File: src/rtl/reservoir_pkg.sv
`default_nettype none
// ============================================================================
// Module      : reservoir_pkg
// Description : Shared reservoir constants, sensor-vector type and helpers.
// Revision    : 1.0 - initial release
// ============================================================================
package reservoir_pkg;

    localparam int c_level_w      = 12;
    localparam int c_init_level   = 3584;
    localparam int c_s1_level     = 1024;
    localparam int c_s2_level     = 2048;
    localparam int c_s3_level     = 3072;
    localparam int c_hyst         = 16;
    localparam int c_tick_div     = 4;
    localparam int c_fr_rate      = 2;
    localparam int c_afr_rate     = 4;
    localparam int c_demand_rate  = 3;
    localparam int c_debounce     = 4;
    localparam int c_fault_ticks  = 8;

    typedef struct packed {
        logic s3;
        logic s2;
        logic s1;
    } sensor_vec_t;

    function automatic logic sensor_init(input int level, input int threshold);
        return (level >= threshold) ? 1'b1 : 1'b0;
    endfunction

endpackage
`default_nettype wire

File: src/rtl/reservoir_level_sensor_if.sv
`default_nettype none
// ============================================================================
// Module      : reservoir_level_sensor_if
// Description : Valve-command / level-sensor link between controller and plant.
// Revision    : 1.0 - initial release
// ============================================================================
interface reservoir_level_sensor_if #(
    parameter int LEVEL_W = reservoir_pkg::c_level_w
);
    logic               FR1;
    logic               FR2;
    logic               FR3;
    logic               AFR;
    logic               demand_en;
    logic               level_load;
    logic [LEVEL_W-1:0] level_load_val;
    logic               S1;
    logic               S2;
    logic               S3;
    logic [LEVEL_W-1:0] level;
    logic               overflow;
    logic               underflow;
    logic               ctrl_fault;

    modport master (
        output FR1, FR2, FR3, AFR, demand_en, level_load, level_load_val,
        input  S1, S2, S3, level, overflow, underflow, ctrl_fault
    );

    modport slave (
        input  FR1, FR2, FR3, AFR, demand_en, level_load, level_load_val,
        output S1, S2, S3, level, overflow, underflow, ctrl_fault
    );
endinterface
`default_nettype wire

File: src/rtl/level_debounce.sv
`default_nettype none
// ============================================================================
// Module      : level_debounce
// Description : Toggles its output after DEBOUNCE consecutive mismatching edges.
// Revision    : 1.0 - initial release
// ============================================================================
module level_debounce #(
    parameter int   DEBOUNCE  = 4,
    parameter logic RESET_VAL = 1'b0
) (
    input  logic clk,
    input  logic reset_n,
    input  logic raw,
    output logic sense
);
    localparam int c_cnt_w = (DEBOUNCE > 1) ? $clog2(DEBOUNCE) : 1;

    logic [c_cnt_w-1:0] r_cnt;
    logic               r_sense;

    always_ff @(posedge clk or negedge reset_n) begin
        if (!reset_n) begin
            r_cnt   <= '0;
            r_sense <= RESET_VAL;
        end else if (raw == r_sense) begin
            r_cnt <= '0;
        end else if (r_cnt == c_cnt_w'(DEBOUNCE - 1)) begin
            r_cnt   <= '0;
            r_sense <= ~r_sense;
        end else begin
            r_cnt <= r_cnt + c_cnt_w'(1);
        end
    end

    assign sense = r_sense;
endmodule
`default_nettype wire

File: src/rtl/reservoir_level_sensor.sv
`default_nettype none
// ============================================================================
// Module      : reservoir_level_sensor
// Description : Reservoir plant model: saturating level integrator with
//               hysteretic, debounced S1/S2/S3 sensors. Optional controller
//               consistency checker enabled by RESERVOIR_CTRL_FAULT_CHECK_EN.
// Revision    : 1.0 - initial release
// ============================================================================
module reservoir_level_sensor
    import reservoir_pkg::*;
#(
    parameter int LEVEL_W     = c_level_w,
    parameter int INIT_LEVEL  = c_init_level,
    parameter int S1_LEVEL    = c_s1_level,
    parameter int S2_LEVEL    = c_s2_level,
    parameter int S3_LEVEL    = c_s3_level,
    parameter int HYST        = c_hyst,
    parameter int TICK_DIV    = c_tick_div,
    parameter int FR_RATE     = c_fr_rate,
    parameter int AFR_RATE    = c_afr_rate,
    parameter int DEMAND_RATE = c_demand_rate,
    parameter int DEBOUNCE    = c_debounce
`ifdef RESERVOIR_CTRL_FAULT_CHECK_EN
    ,
    parameter int FAULT_TICKS = c_fault_ticks
`endif
) (
    input  logic                     clk,
    input  logic                     reset_n,
    reservoir_level_sensor_if.slave  bus
);
    localparam int c_sum_w   = LEVEL_W + 2;
    localparam int c_presc_w = (TICK_DIV > 1) ? $clog2(TICK_DIV) : 1;

    logic [c_presc_w-1:0] r_presc;
    logic [LEVEL_W-1:0]   r_level;
    logic                 r_overflow;
    logic                 r_underflow;
    logic                 w_tick;
    logic [c_sum_w-1:0]   w_inflow;
    logic [c_sum_w-1:0]   w_outflow;
    logic [c_sum_w-1:0]   w_sum;
    logic [LEVEL_W-1:0]   w_level_next;
    logic                 w_ovf_hit;
    logic                 w_unf_hit;
    logic [2:0]           w_sense;
    sensor_vec_t          w_sensors;

    assign w_tick = (r_presc == c_presc_w'(TICK_DIV - 1));

    always_comb begin
        w_inflow  = '0;
        w_outflow = '0;
        if (bus.FR1) w_inflow = w_inflow + c_sum_w'(FR_RATE);
        if (bus.FR2) w_inflow = w_inflow + c_sum_w'(FR_RATE);
        if (bus.FR3) w_inflow = w_inflow + c_sum_w'(FR_RATE);
        if (bus.AFR) w_inflow = w_inflow + c_sum_w'(AFR_RATE);
        if (bus.demand_en) w_outflow = c_sum_w'(DEMAND_RATE);
    end

    // Two's-complement sum: MSB flags a negative result, the next bit a carry past full scale.
    assign w_sum = {2'b00, r_level} + w_inflow - w_outflow;

    always_comb begin
        w_level_next = w_sum[LEVEL_W-1:0];
        w_ovf_hit    = 1'b0;
        w_unf_hit    = 1'b0;
        if (w_sum[c_sum_w-1]) begin
            w_level_next = '0;
            w_unf_hit    = 1'b1;
        end else if (w_sum[LEVEL_W]) begin
            w_level_next = '1;
            w_ovf_hit    = 1'b1;
        end
    end

    always_ff @(posedge clk or negedge reset_n) begin
        if (!reset_n) begin
            r_level     <= LEVEL_W'(INIT_LEVEL);
            r_presc     <= '0;
            r_overflow  <= 1'b0;
            r_underflow <= 1'b0;
        end else if (bus.level_load) begin
            r_level     <= bus.level_load_val;
            r_presc     <= '0;
            r_overflow  <= 1'b0;
            r_underflow <= 1'b0;
        end else begin
            r_presc <= w_tick ? '0 : r_presc + c_presc_w'(1);
            if (w_tick) begin
                r_level <= w_level_next;
                if (w_ovf_hit) r_overflow  <= 1'b1;
                if (w_unf_hit) r_underflow <= 1'b1;
            end
        end
    end

    for (genvar k = 0; k < 3; k++) begin : g_sensor
        localparam int   c_thr  = (k == 0) ? S1_LEVEL : (k == 1) ? S2_LEVEL : S3_LEVEL;
        localparam logic c_init = sensor_init(INIT_LEVEL, c_thr);

        logic r_raw;
        logic w_raw;

        // Comparator output feeds the debouncer directly so the first crossing clock counts.
        always_comb begin
            w_raw = r_raw;
            if ({1'b0, r_level} >= (LEVEL_W + 1)'(c_thr + HYST))
                w_raw = 1'b1;
            else if ({1'b0, r_level} < (LEVEL_W + 1)'(c_thr - HYST))
                w_raw = 1'b0;
        end

        always_ff @(posedge clk or negedge reset_n) begin
            if (!reset_n) r_raw <= c_init;
            else          r_raw <= w_raw;
        end

        level_debounce #(
            .DEBOUNCE  (DEBOUNCE),
            .RESET_VAL (c_init)
        ) u_debounce (
            .clk     (clk),
            .reset_n (reset_n),
            .raw     (w_raw),
            .sense   (w_sense[k])
        );
    end

    assign w_sensors     = w_sense;
    assign bus.S1        = w_sensors.s1;
    assign bus.S2        = w_sensors.s2;
    assign bus.S3        = w_sensors.s3;
    assign bus.level     = r_level;
    assign bus.overflow  = r_overflow;
    assign bus.underflow = r_underflow;

`ifdef RESERVOIR_CTRL_FAULT_CHECK_EN
    localparam int c_fault_w = $clog2(FAULT_TICKS + 1);

    logic [c_fault_w-1:0] r_fault_cnt;
    logic                 r_ctrl_fault;
    logic                 w_inconsistent;

    // A valve left open above the level it is meant to fill up to.
    assign w_inconsistent = (bus.FR1 & w_sensors.s3) | (bus.FR2 & w_sensors.s2) |
                            (bus.AFR & w_sensors.s1);

    always_ff @(posedge clk or negedge reset_n) begin
        if (!reset_n) begin
            r_fault_cnt  <= '0;
            r_ctrl_fault <= 1'b0;
        end else if (bus.level_load) begin
            r_fault_cnt  <= '0;
            r_ctrl_fault <= 1'b0;
        end else if (w_tick) begin
            if (w_inconsistent) begin
                if (r_fault_cnt != c_fault_w'(FAULT_TICKS))
                    r_fault_cnt <= r_fault_cnt + c_fault_w'(1);
                if (r_fault_cnt >= c_fault_w'(FAULT_TICKS - 1))
                    r_ctrl_fault <= 1'b1;
            end else begin
                r_fault_cnt <= '0;
            end
        end
    end

    assign bus.ctrl_fault = r_ctrl_fault;
`else
    assign bus.ctrl_fault = 1'b0;
`endif

endmodule
`default_nettype wire

File: src/flat_wrapper.sv
// flat-port wrapper written by rule: the top's interface ports become plain ports
module reservoir_level_sensor_flat import reservoir_pkg::*;
#(
    parameter int LEVEL_W     = c_level_w,
    parameter int INIT_LEVEL  = c_init_level,
    parameter int S1_LEVEL    = c_s1_level,
    parameter int S2_LEVEL    = c_s2_level,
    parameter int S3_LEVEL    = c_s3_level,
    parameter int HYST        = c_hyst,
    parameter int TICK_DIV    = c_tick_div,
    parameter int FR_RATE     = c_fr_rate,
    parameter int AFR_RATE    = c_afr_rate,
    parameter int DEMAND_RATE = c_demand_rate,
    parameter int DEBOUNCE    = c_debounce

)
  (clk, reset_n, bus_FR1, bus_FR2, bus_FR3, bus_AFR, bus_demand_en, bus_level_load, bus_level_load_val, bus_S1, bus_S2, bus_S3, bus_level, bus_overflow, bus_underflow, bus_ctrl_fault);
  reservoir_level_sensor_if #(.LEVEL_W(LEVEL_W)) bus_i ();
  input  logic clk;
  input  logic reset_n;
  input wire logic [$bits(bus_i.FR1)-1:0] bus_FR1;
  input wire logic [$bits(bus_i.FR2)-1:0] bus_FR2;
  input wire logic [$bits(bus_i.FR3)-1:0] bus_FR3;
  input wire logic [$bits(bus_i.AFR)-1:0] bus_AFR;
  input wire logic [$bits(bus_i.demand_en)-1:0] bus_demand_en;
  input wire logic [$bits(bus_i.level_load)-1:0] bus_level_load;
  input wire logic [$bits(bus_i.level_load_val)-1:0] bus_level_load_val;
  output wire logic [$bits(bus_i.S1)-1:0] bus_S1;
  output wire logic [$bits(bus_i.S2)-1:0] bus_S2;
  output wire logic [$bits(bus_i.S3)-1:0] bus_S3;
  output wire logic [$bits(bus_i.level)-1:0] bus_level;
  output wire logic [$bits(bus_i.overflow)-1:0] bus_overflow;
  output wire logic [$bits(bus_i.underflow)-1:0] bus_underflow;
  output wire logic [$bits(bus_i.ctrl_fault)-1:0] bus_ctrl_fault;
  assign bus_i.FR1 = bus_FR1;
  assign bus_i.FR2 = bus_FR2;
  assign bus_i.FR3 = bus_FR3;
  assign bus_i.AFR = bus_AFR;
  assign bus_i.demand_en = bus_demand_en;
  assign bus_i.level_load = bus_level_load;
  assign bus_i.level_load_val = bus_level_load_val;
  assign bus_S1 = bus_i.S1;
  assign bus_S2 = bus_i.S2;
  assign bus_S3 = bus_i.S3;
  assign bus_level = bus_i.level;
  assign bus_overflow = bus_i.overflow;
  assign bus_underflow = bus_i.underflow;
  assign bus_ctrl_fault = bus_i.ctrl_fault;
  reservoir_level_sensor #(.LEVEL_W(LEVEL_W), .INIT_LEVEL(INIT_LEVEL), .S1_LEVEL(S1_LEVEL), .S2_LEVEL(S2_LEVEL), .S3_LEVEL(S3_LEVEL), .HYST(HYST), .TICK_DIV(TICK_DIV), .FR_RATE(FR_RATE), .AFR_RATE(AFR_RATE), .DEMAND_RATE(DEMAND_RATE), .DEBOUNCE(DEBOUNCE)) u_core (.clk(clk), .reset_n(reset_n), .bus(bus_i));
endmodule
File: config.mk
export PLATFORM = ihp-sg13g2
export DESIGN_NAME = reservoir_level_sensor_flat
export DESIGN_NICKNAME = d
export VERILOG_FILES = /design/src/rtl/reservoir_pkg.sv /design/src/rtl/reservoir_level_sensor_if.sv /design/src/rtl/level_debounce.sv /design/src/rtl/reservoir_level_sensor.sv /design/src/flat_wrapper.sv
export SDC_FILE = /design/constraint.sdc
export NUM_CORES = 1
export LEC_CHECK = 0
export CORE_ASPECT_RATIO = 2
export CORE_UTILIZATION = 40
export DETAILED_ROUTE_END_ITERATION = 8
export DONT_BUFFER_PORTS = 1
export HOLD_SLACK_MARGIN = 0.03
export SLEW_MARGIN = 10
export SYNTH_ARGS = -nofsm -noshare
export SYNTH_HDL_FRONTEND = slang
export SYNTH_SLANG_ARGS = --single-unit
File: constraint.sdc
create_clock -name clk -period 2.2 [get_ports clk]
set_input_delay 0.44 -clock clk [delete_from_list [all_inputs] [get_ports clk]]
set_output_delay 0.44 -clock clk [all_outputs]
set_load 0.02 [all_outputs]
==> flow_summary.ini, run 1 <==
[run_status]
status = finished, final reports clean

[placement]
io_buffer_count = 0
dp_hpwl_um = 6330
placed_cell_area_mm2 = 0.00359
gp_congestion = 0.484

[timing]
hold_viol = 0
holdWs_ns = 0.280
totalNegativeSetupSlack_ns = 0
slew_violations = 0
drv_fanout = 0
fmax_mhz = 538
setup_viol = 0
tightest_slew_ns = 0.272
rsz0062_at_grt = no
period_needed_ns = 1.86
min_period_over_period_pct = 84.5
fin_skew_ns = 0.00710
max_slew_margin_pct = 89.1

[floorplan]
core_area_mm2 = 0.00895
start_util_pct = 41.3
taps = 0
die_w_um = 103
die_area_mm2 = 0.0176
ios = 38
num_rows = 35
die_y_um = 171

[route]
drt_iter0_drc = 168
post_drt_wl_per_cell_um = 29.8
finalWirelength_um = 7830
vias = 1819
wl_metal4_um = 482
top_layer = Metal4
drtPass1Iterations = 4
wl_metal3_um = 2670
vias_per_cell = 6.92
ant_nets = 0
metal2_length_um = 4670
drc = 0

[global_routing]
grt_max_degree = 29
grt_pass1_vias = 1753
grt.overflow.total = 0
antenna_found_initial = 0
track_usage_pct = 6.48
grt_pass1_wl_um = 12200

[logic_synthesis]
synth_mux_area_share_pct = 1.47
synth_compound_area_share_pct = 19.1
ys_warn_count = 1
synthDistinctLibCells = 36
syn-num-nets = 285
yosys.area_share.simple_pct = 27.6
ys_seq_elements = 28
synth_ff_type = dfrbpq_1
synth_area_per_cell_um2 = 13.9
synth_seq_area_share_pct = 37.1
synth_xor_area_share_pct = 7.86
synth_area_mm2 = 0.00370
synth_comb_area_leader = simple AND/OR/NAND/NOR gates
syn_inst = 265

[finish]
final_common_cell = nor2_1
syn_to_final_growth_pct = -1.03
mostFrequentLayoutCells = nor2_1, dfrbpq_1, o21ai_1, nand2_1, a21oi_1
finish.net_count = 285
num_antenna_cells = 0
stdcell_area_mm2 = 0.00366
drive_gt1_share_pct = 4.94
post-route-util_pct = 40.9

[power_and_ir_drop]
peakVddDrop_uv = 2940
p_leak_nw = 338
powerDensity_mw_per_mm2 = 384
finalPower_mw = 1.41

[clock_tree]
cts-hold-fix-buffers = 0
path_clk_slew_ns = 0.05
clockRootBuffer = buf_4
cts_tree = built
post-cts-setup-buffers = 0
cts_inserted_buffers = 5
cts.sinks = 28
cts_resized = 0
clk_path_buf_depth = 2
h-tree-depth = 2
clock_latency_ns = 0.20

[setup_path]
critPathMaxFanout = 7
end_kind = flip-flop
worstSetupStartpointType = flip-flop
reg2reg_to = u_core.bus.level[9]
critPathTopFamily = simple AND/OR/NAND/NOR gates
crit_path_cell_trace = and3_1 > nand3_1 > nor4_1 > nand3b_1 > nor2_1 > and2_1 > a221oi_1 > nor4_1 > a221oi_1
rr_worst_depth = 9
r2r_slack_ns = 0.34
required_ns = 2.26
crit_type = flip-flop to flip-flop
regToRegStartpoint = u_core.bus.level[5]
crit_slowest_cell = dfrbpq_1
crit_arrival_ns = 1.92
path_buf_inv = 0
max_stage_delay_ns = 0.32

[worst_hold_path]
hp-class = flip-flop to flip-flop
hold_path_end = u_core.g_sensor[1].u_debounce.r_cnt[0]
hold_depth = 1
hold_path_startpoint = u_core.g_sensor[1].u_debounce.r_cnt[0]

[run]
max-cap-violations = 0
[cell type report]
| type | count | area [µm²] |
|---|---|---|
| fill | 593 | 5300 |
| multi-input combinational | 207 | 2070 |
| sequential | 28 | 1370 |
| inverter | 14 | 76.2 |
| clock buffer | 5 | 72.6 |
| timing repair buffer | 8 | 58.1 |
| tie | 1 | 7.26 |
[cells in the mapped netlist (5+ instances only)]
master | n | area (µm²)
a21oi_1 | 19 | 172
a221oi_1 | 9 | 131
a22oi_1 | 8 | 86.8
and2_1 | 11 | 99.8
buf_1 | 9 | 65.3
dfrbpq_1 | 28 | 1370
inv_1 | 14 | 76.2
nand2_1 | 25 | 181
nand2b_1 | 5 | 45.4
nand3_1 | 9 | 81.6
nor2_1 | 31 | 225
nor2b_1 | 7 | 63.5
nor3_1 | 6 | 54.4
o21ai_1 | 26 | 236
xnor2_1 | 16 | 232
[cells by family (layout without fill, tap and decap cells)]
| logic type | count (synthesis) | count (layout) |
|---|---|---|
| and+or+nand+nor | 116 | 116 |
| AOI/OAI and AO/OA | 68 | 68 |
| buffers and inverters | 29 | 27 |
| DFF | 28 | 28 |
| xor gates and xnor gates | 20 | 20 |
| muxes | 3 | 3 |
| other | 1 | 1 |
[how the worst max path moves through the flow]
stage | start | to | cells past startpoint
global placement | bus_FR3 | u_core.bus.level[11] | 8
finish | u_core.bus.level[5] | u_core.bus.level[9] | 9
detailed placement | bus_AFR | u_core.bus.level[11] | 8
floorplan | bus_FR2 | u_core.bus.level[11] | 11
global route | u_core.bus.level[5] | u_core.bus.level[9] | 9
CTS | u_core.bus.level[5] | u_core.bus.level[9] | 9
[worst register-to-register path: stages (launching register included)]
cell	delay (ns)
dfrbpq_1	0.32
and3_1	0.23
nand3_1	0.21
nor4_1	0.25
nand3b_1	0.13
nor2_1	0.12
and2_1	0.19
a221oi_1	0.07
nor4_1	0.14
a221oi_1	0.06
[through the flow]
stage / worst slack, ns / instances
after global routing: 0.206 / 263
after detailed placement: 0.308 / 258
after CTS: 0.357 / 263
after global placement: 0.329 / 258
after floorplan: 0.444 / 265
final: 0.342 / 263
[per-layer routing]
| layer | GRT usage, % | vias up |
|---|---|---|
| Metal5 | 0 | - |
| Metal4 | 0.535 | 0 |
| Metal3 | 7.37 | 72 |
| Metal2 | 19.9 | 813 |
| Metal1 | - | 934 |
[sequential cells by signal (all words and copies together), names as in the netlist]
register	count
u_core.bus.level	12
u_core.bus.overflow	1
u_core.bus.underflow	1
u_core.g_sensor.r_raw	3
u_core.g_sensor.u_debounce.r_cnt	6
u_core.g_sensor.u_debounce.sense	3
u_core.r_presc	2
[where the power goes]
group | internal [mW] | switching [mW] | total [mW]
Combinational | 0.141 | 0.180 | 0.321
Clock | 0.0842 | 0.105 | 0.190
Sequential | 0.820 | 0.0752 | 0.896
Note: power is estimated with default switching activity, not from simulation.
==> inputs of run 2 (changes only) <==
clock period = 1.8 ns   (was 2.2 ns; I/O delays follow)
==> flow_summary.ini, run 2 (synthesis gave the netlist of run 1 again) <==
[floorplan]
die_w_um = 103
num_rows = 35
taps = 0
start_util_pct = 41.3
die_area_mm2 = 0.0176
die_y_um = 171
core_area_mm2 = 0.00895
ios = 38

[power_and_ir_drop]
finalPower_mw = 1.73
p_clk_share_pct = 13.2
powerDensity_mw_per_mm2 = 455
sw_frac_of_total_pct = 25.3
p_sw_uw = 438
peakVddDrop_uv = 4950
seq_power_share_pct = 62.1
comb_power_share_pct = 24.7
p_int_mw = 1.29
p_leak_nw = 329

[placement]
dp_hpwl_um = 6410
gp_congestion = 0.503
io_buffer_count = 0

[setup_path]
max_stage_delay_ns = 0.27
crit_type = flip-flop to flip-flop
crit_arrival_ns = 1.73
path_common_cell = a221oi_1
crit_path_cell_trace = xor2_1 > a221oi_1 > a21oi_1 > o21ai_1 > or3_2 > and2_1 > and3_1 > a221oi_1
crit_slowest_cell = or3_2
worstSetupStartpointType = flip-flop
end_kind = flip-flop
critPathMaxFanout = 7
required_ns = 1.85

[clock_tree]
path_clk_slew_ns = 0.05
clk_path_buf_depth = 2
cts_tree = built
clockRootBuffer = buf_4
clock_latency_ns = 0.19
cts_inserted_buffers = 5
h-tree-depth = 2
cts.sinks = 28

[timing]
totalNegativeSetupSlack_ns = 0
slew_violations = 0
drv_fanout = 0
tightest_slew_ns = 0.233
setup_viol = 0
fin_skew_ns = 0.00287
hold_viol = 0
fmax_mhz = 595
min_period_over_period_pct = 93.3
period_needed_ns = 1.68
max_slew_margin_pct = 90.7

[global_routing]
track_usage_pct = 6.54
antenna_found_initial = 0
grt_max_degree = 29
grt_pass1_vias = 1833
grt.overflow.total = 0
grt_pass1_wl_um = 12300

[route]
finalWirelength_um = 7870
vias_per_cell = 6.87
vias = 1937
post_drt_wl_per_cell_um = 27.9
drt_iter0_drc = 200
drtPass1Iterations = 4
ant_nets = 0
drc = 0

[finish]
largest_reg_flops = 12
finish.net_count = 304
mostFrequentLayoutCells = nor2_1, dfrbpq_1, buf_1, o21ai_1, nand2_1
num_antenna_cells = 0
final_common_cell = nor2_1
drive_gt1_share_pct = 4.96
syn_to_final_growth_pct = 2.75

[worst_hold_path]
hp-class = input pin to flip-flop

[run]
max-cap-violations = 0

[run_status]
status = finished, final reports clean
run 2: cell types whose count changed in the layout (fill, tap and decap cells not counted):
cell | before | now
buf_1 | 8 | 27
or3_1 | 1 | 0
or3_2 | 1 | 2
run 2: cell type report:
class                      count  area, µm²
clock buffer                   5       72.6
fill                         600       5160
inverter                      14       76.2
multi-input combinational    207       2070
sequential                    28       1370
tie                            1       7.26
timing repair buffer          27        196
run 2: timing repair:
action | in CTS | in global routing
resized for setup | 0 | 1
setup buffers | 0 | 4
endpoints found under the setup margin | 0 | 5
hold buffers | 0 | 0
run 2: path summary, 6_finish.rpt:
kind                                                              from                                     end  slack [ns]  cells past startpoint
worst max-delay path                               u_core.bus.level[2]                    u_core.bus.level[11]        0.12                      8
worst min-delay path                                    bus_level_load                       u_core.r_presc[0]        0.22                      1
min in group asynchronous                                      reset_n  u_core.g_sensor[0].u_debounce.r_cnt[1]        0.26                      0
worst max register to register                     u_core.bus.level[2]                    u_core.bus.level[11]        0.12                      8
max in group asynchronous                                      reset_n                       u_core.r_presc[1]        1.51                      0
worst min register to register  u_core.g_sensor[2].u_debounce.r_cnt[0]  u_core.g_sensor[2].u_debounce.r_cnt[0]        0.28                      1
run 2: layer usage:
layer,vias to the layer above,wire length (µm),track usage [%]
Metal1,971,-,-
Metal2,879,4430,19.9
Metal3,87,2790,7.86
Metal4,0,645,0.197
Metal5,-,0,0
run 2: critical path: cells and delay by family (launching register included):
family / cells / cell delay (ns)
xor+xnor: 1 / 0.19
compound gates: 4 / 0.52
flops: 1 / 0.24
simple gates: 3 / 0.58
run 2: power groups by stage:
stage          clock network (mW)  registers [mW]  logic (mW)
4_1_cts                     0.236            1.08       0.426
2_1_floorplan                   0            1.08       0.336
5_1_grt                     0.259            1.09       0.481
3_3_place_gp                    0            1.08       0.422
6_report                    0.228            1.07       0.428
3_5_place_dp                    0            1.08       0.425
run 2: metrics by stage:
stage	instances	setup WS [ns]	cell area, µm²	utilization, %	hold WS [ns]
after floorplan	265	0.124	3700	-	0.251
after global placement	273	-0.0210	3690	41.3	0.261
after detailed placement	273	-0.0206	3690	41.3	0.270
after CTS	278	0.0616	3770	42.1	0.216
after global routing	282	-0.0192	3800	42.4	0.204
final	282	0.121	3800	42.4	0.218
==> inputs of run 3 (changes only) <==
ABC_CLOCK_PERIOD_IN_PS = 1800   (was default)
CELL_PAD_IN_SITES_DETAIL_PLACEMENT = 1   (was default)
CELL_PAD_IN_SITES_GLOBAL_PLACEMENT = 1   (was default)
CTS_BUF_LIST = sg13g2_buf_4 sg13g2_buf_8   (was default)
PLACE_DENSITY_LB_ADDON = 0.1   (was default)
==> flow_summary.ini, run 3 (synthesis gave the netlist of run 1 again) <==
[run_status]
status = finished, final reports clean

[route]
vias = 1942
post_drt_wl_per_cell_um = 32.2
drtPass1Iterations = 4
drt_iter0_drc = 127
vias_per_cell = 6.77
ant_nets = 0
drc = 0
finalWirelength_um = 9250

[timing]
drv_fanout = 0
max_slew_margin_pct = 89.7
fin_skew_ns = 0.00512
slew_violations = 0
rsz0062_at_grt = no
holdWs_ns = 0.218
fmax_mhz = 602
tightest_slew_ns = 0.259
setup_viol = 0
min_period_over_period_pct = 92.3
period_needed_ns = 1.66
totalNegativeSetupSlack_ns = 0
hold_viol = 0

[floorplan]
taps = 0
die_area_mm2 = 0.0176
core_area_mm2 = 0.00895
die_w_um = 103
start_util_pct = 41.3
die_y_um = 171
num_rows = 35
ios = 38

[global_routing]
antenna_found_initial = 0
grt_pass1_wl_um = 14000
grt_pass1_vias = 1886
grt_max_degree = 29
grt.overflow.total = 0
top_usage_layer = Metal2
track_usage_pct = 7.62
gr-usage-metal3_pct = 7.92
gr-usage-metal4_pct = 0.929
use_metal2_pct = 24.2

[clock_tree]
cts_inserted_buffers = 5
clock_latency_ns = 0.20
clk_path_buf_depth = 2
clockRootBuffer = buf_4
h-tree-depth = 2
cts_tree = built
cts.sinks = 28
path_clk_slew_ns = 0.05
cts-hold-fix-buffers = 0

[power_and_ir_drop]
p_sw_uw = 460
peakVddDrop_uv = 6010
comb_power_share_pct = 24.9
p_clk_share_pct = 13.5
powerDensity_mw_per_mm2 = 454
seq_power_share_pct = 61.6
p_int_mw = 1.29
sw_frac_of_total_pct = 26.2
p_leak_nw = 299

[finish]
syn_to_final_growth_pct = 4.61
final_common_cell = nor2_1
regArea_mm2 = 0.00137
drive_gt1_share_pct = 7.32
finalNonFillerCells = 287
num_antenna_cells = 0
finish.net_count = 309
multiInputGateArea_mm2 = 0.00210
num-fill-cells = 690
mostFrequentLayoutCells = nor2_1, buf_1, dfrbpq_1, o21ai_1, nand2_1
post-route-util_pct = 43.2
largest_reg_flops = 12

[setup_path]
end_kind = flip-flop
crit_start = u_core.bus.level[2]
regToRegStartpoint = u_core.bus.level[2]
worstSetupStartpointType = flip-flop
required_ns = 1.86
crit_arrival_ns = 1.72
critPathMaxFanout = 4
crit_type = flip-flop to flip-flop

[placement]
place_inst = 279
io_buffer_count = 0
gp_congestion = 0.485
dp_hpwl_um = 7570

[worst_hold_path]
hp-class = input pin to flip-flop
hold_path_startpoint = bus_level_load

[run]
max-cap-violations = 0
==> run 3: changes by cell type in the layout (fill, tap and decap cells not counted), sizes merged <==
cell	before	now
buf	32	37
==> run 3: timing repair <==
action	in CTS	in global routing
pin swaps	0	3
endpoints found under the setup margin	1	7
setup buffers	0	3
endpoints found under the hold margin	0	0
resized for setup	1	5
==> run 3: area by class of cell <==
class | instances | share of cell area, %
timing repair buffer | 32 | 6.10
tie | 1 | 0.188
multi-input combinational | 207 | 54.3
inverter | 14 | 1.97
sequential | 28 | 35.5
clock buffer | 5 | 1.88
==> run 3: layer usage <==
metal	up-vias	routed length [µm]	part of all wire (%)
Metal5	-	0	0
Metal3	79	2970	32
Metal1	981	-	-
Metal2	882	5500	59
Metal4	0	778	8.4
==> run 3: worst max-delay path: stages (launching register included) <==
cell	delay (ns)
dfrbpq_1	0.24
xor2_1	0.16
and2_1	0.12
a21oi_1	0.12
nor2_1	0.14
a21o_2	0.13
nand4_1	0.17
a221oi_1	0.26
nor4_2	0.08
a221oi_1	0.09
==> run 3: worst paths after layout <==
| path | to | slack [ns] | cells after the start |
|---|---|---|---|
| max | u_core.bus.level[9] | 0.14 | 9 |
| min | u_core.bus.underflow | 0.22 | 1 |
| min in group asynchronous | u_core.g_sensor[0].r_raw | 0.26 | 0 |
| min reg2reg | u_core.g_sensor[1].u_debounce.r_cnt[0] | 0.28 | 1 |
| max in group asynchronous | u_core.g_sensor[1].u_debounce.sense | 1.51 | 0 |
| max reg2reg | u_core.bus.level[9] | 0.14 | 9 |
==> run 3: metrics by stage <==
| stage | instance area (µm²) | power [mW] | worst slack, ns |
|---|---|---|---|
| finish | 3870 | 1.75 | 0.138 |
| global route | 3870 | 1.85 | 0.00892 |
| CTS | 3820 | 1.77 | 0.0696 |
| detailed placement | 3740 | 1.53 | -0.0853 |
| global placement | 3740 | 1.52 | -0.0630 |
| floorplan | 3700 | 1.42 | 0.124 |
==> run 3: power groups by stage <==
stage                     sequential [mW]  clock, mW  combinational, mW
after global placement               1.09          0              0.436
after global routing                 1.09      0.267              0.492
final                                1.08      0.237              0.437
after CTS                            1.08      0.243              0.441
after floorplan                      1.08          0              0.336
after detailed placement             1.09          0              0.438
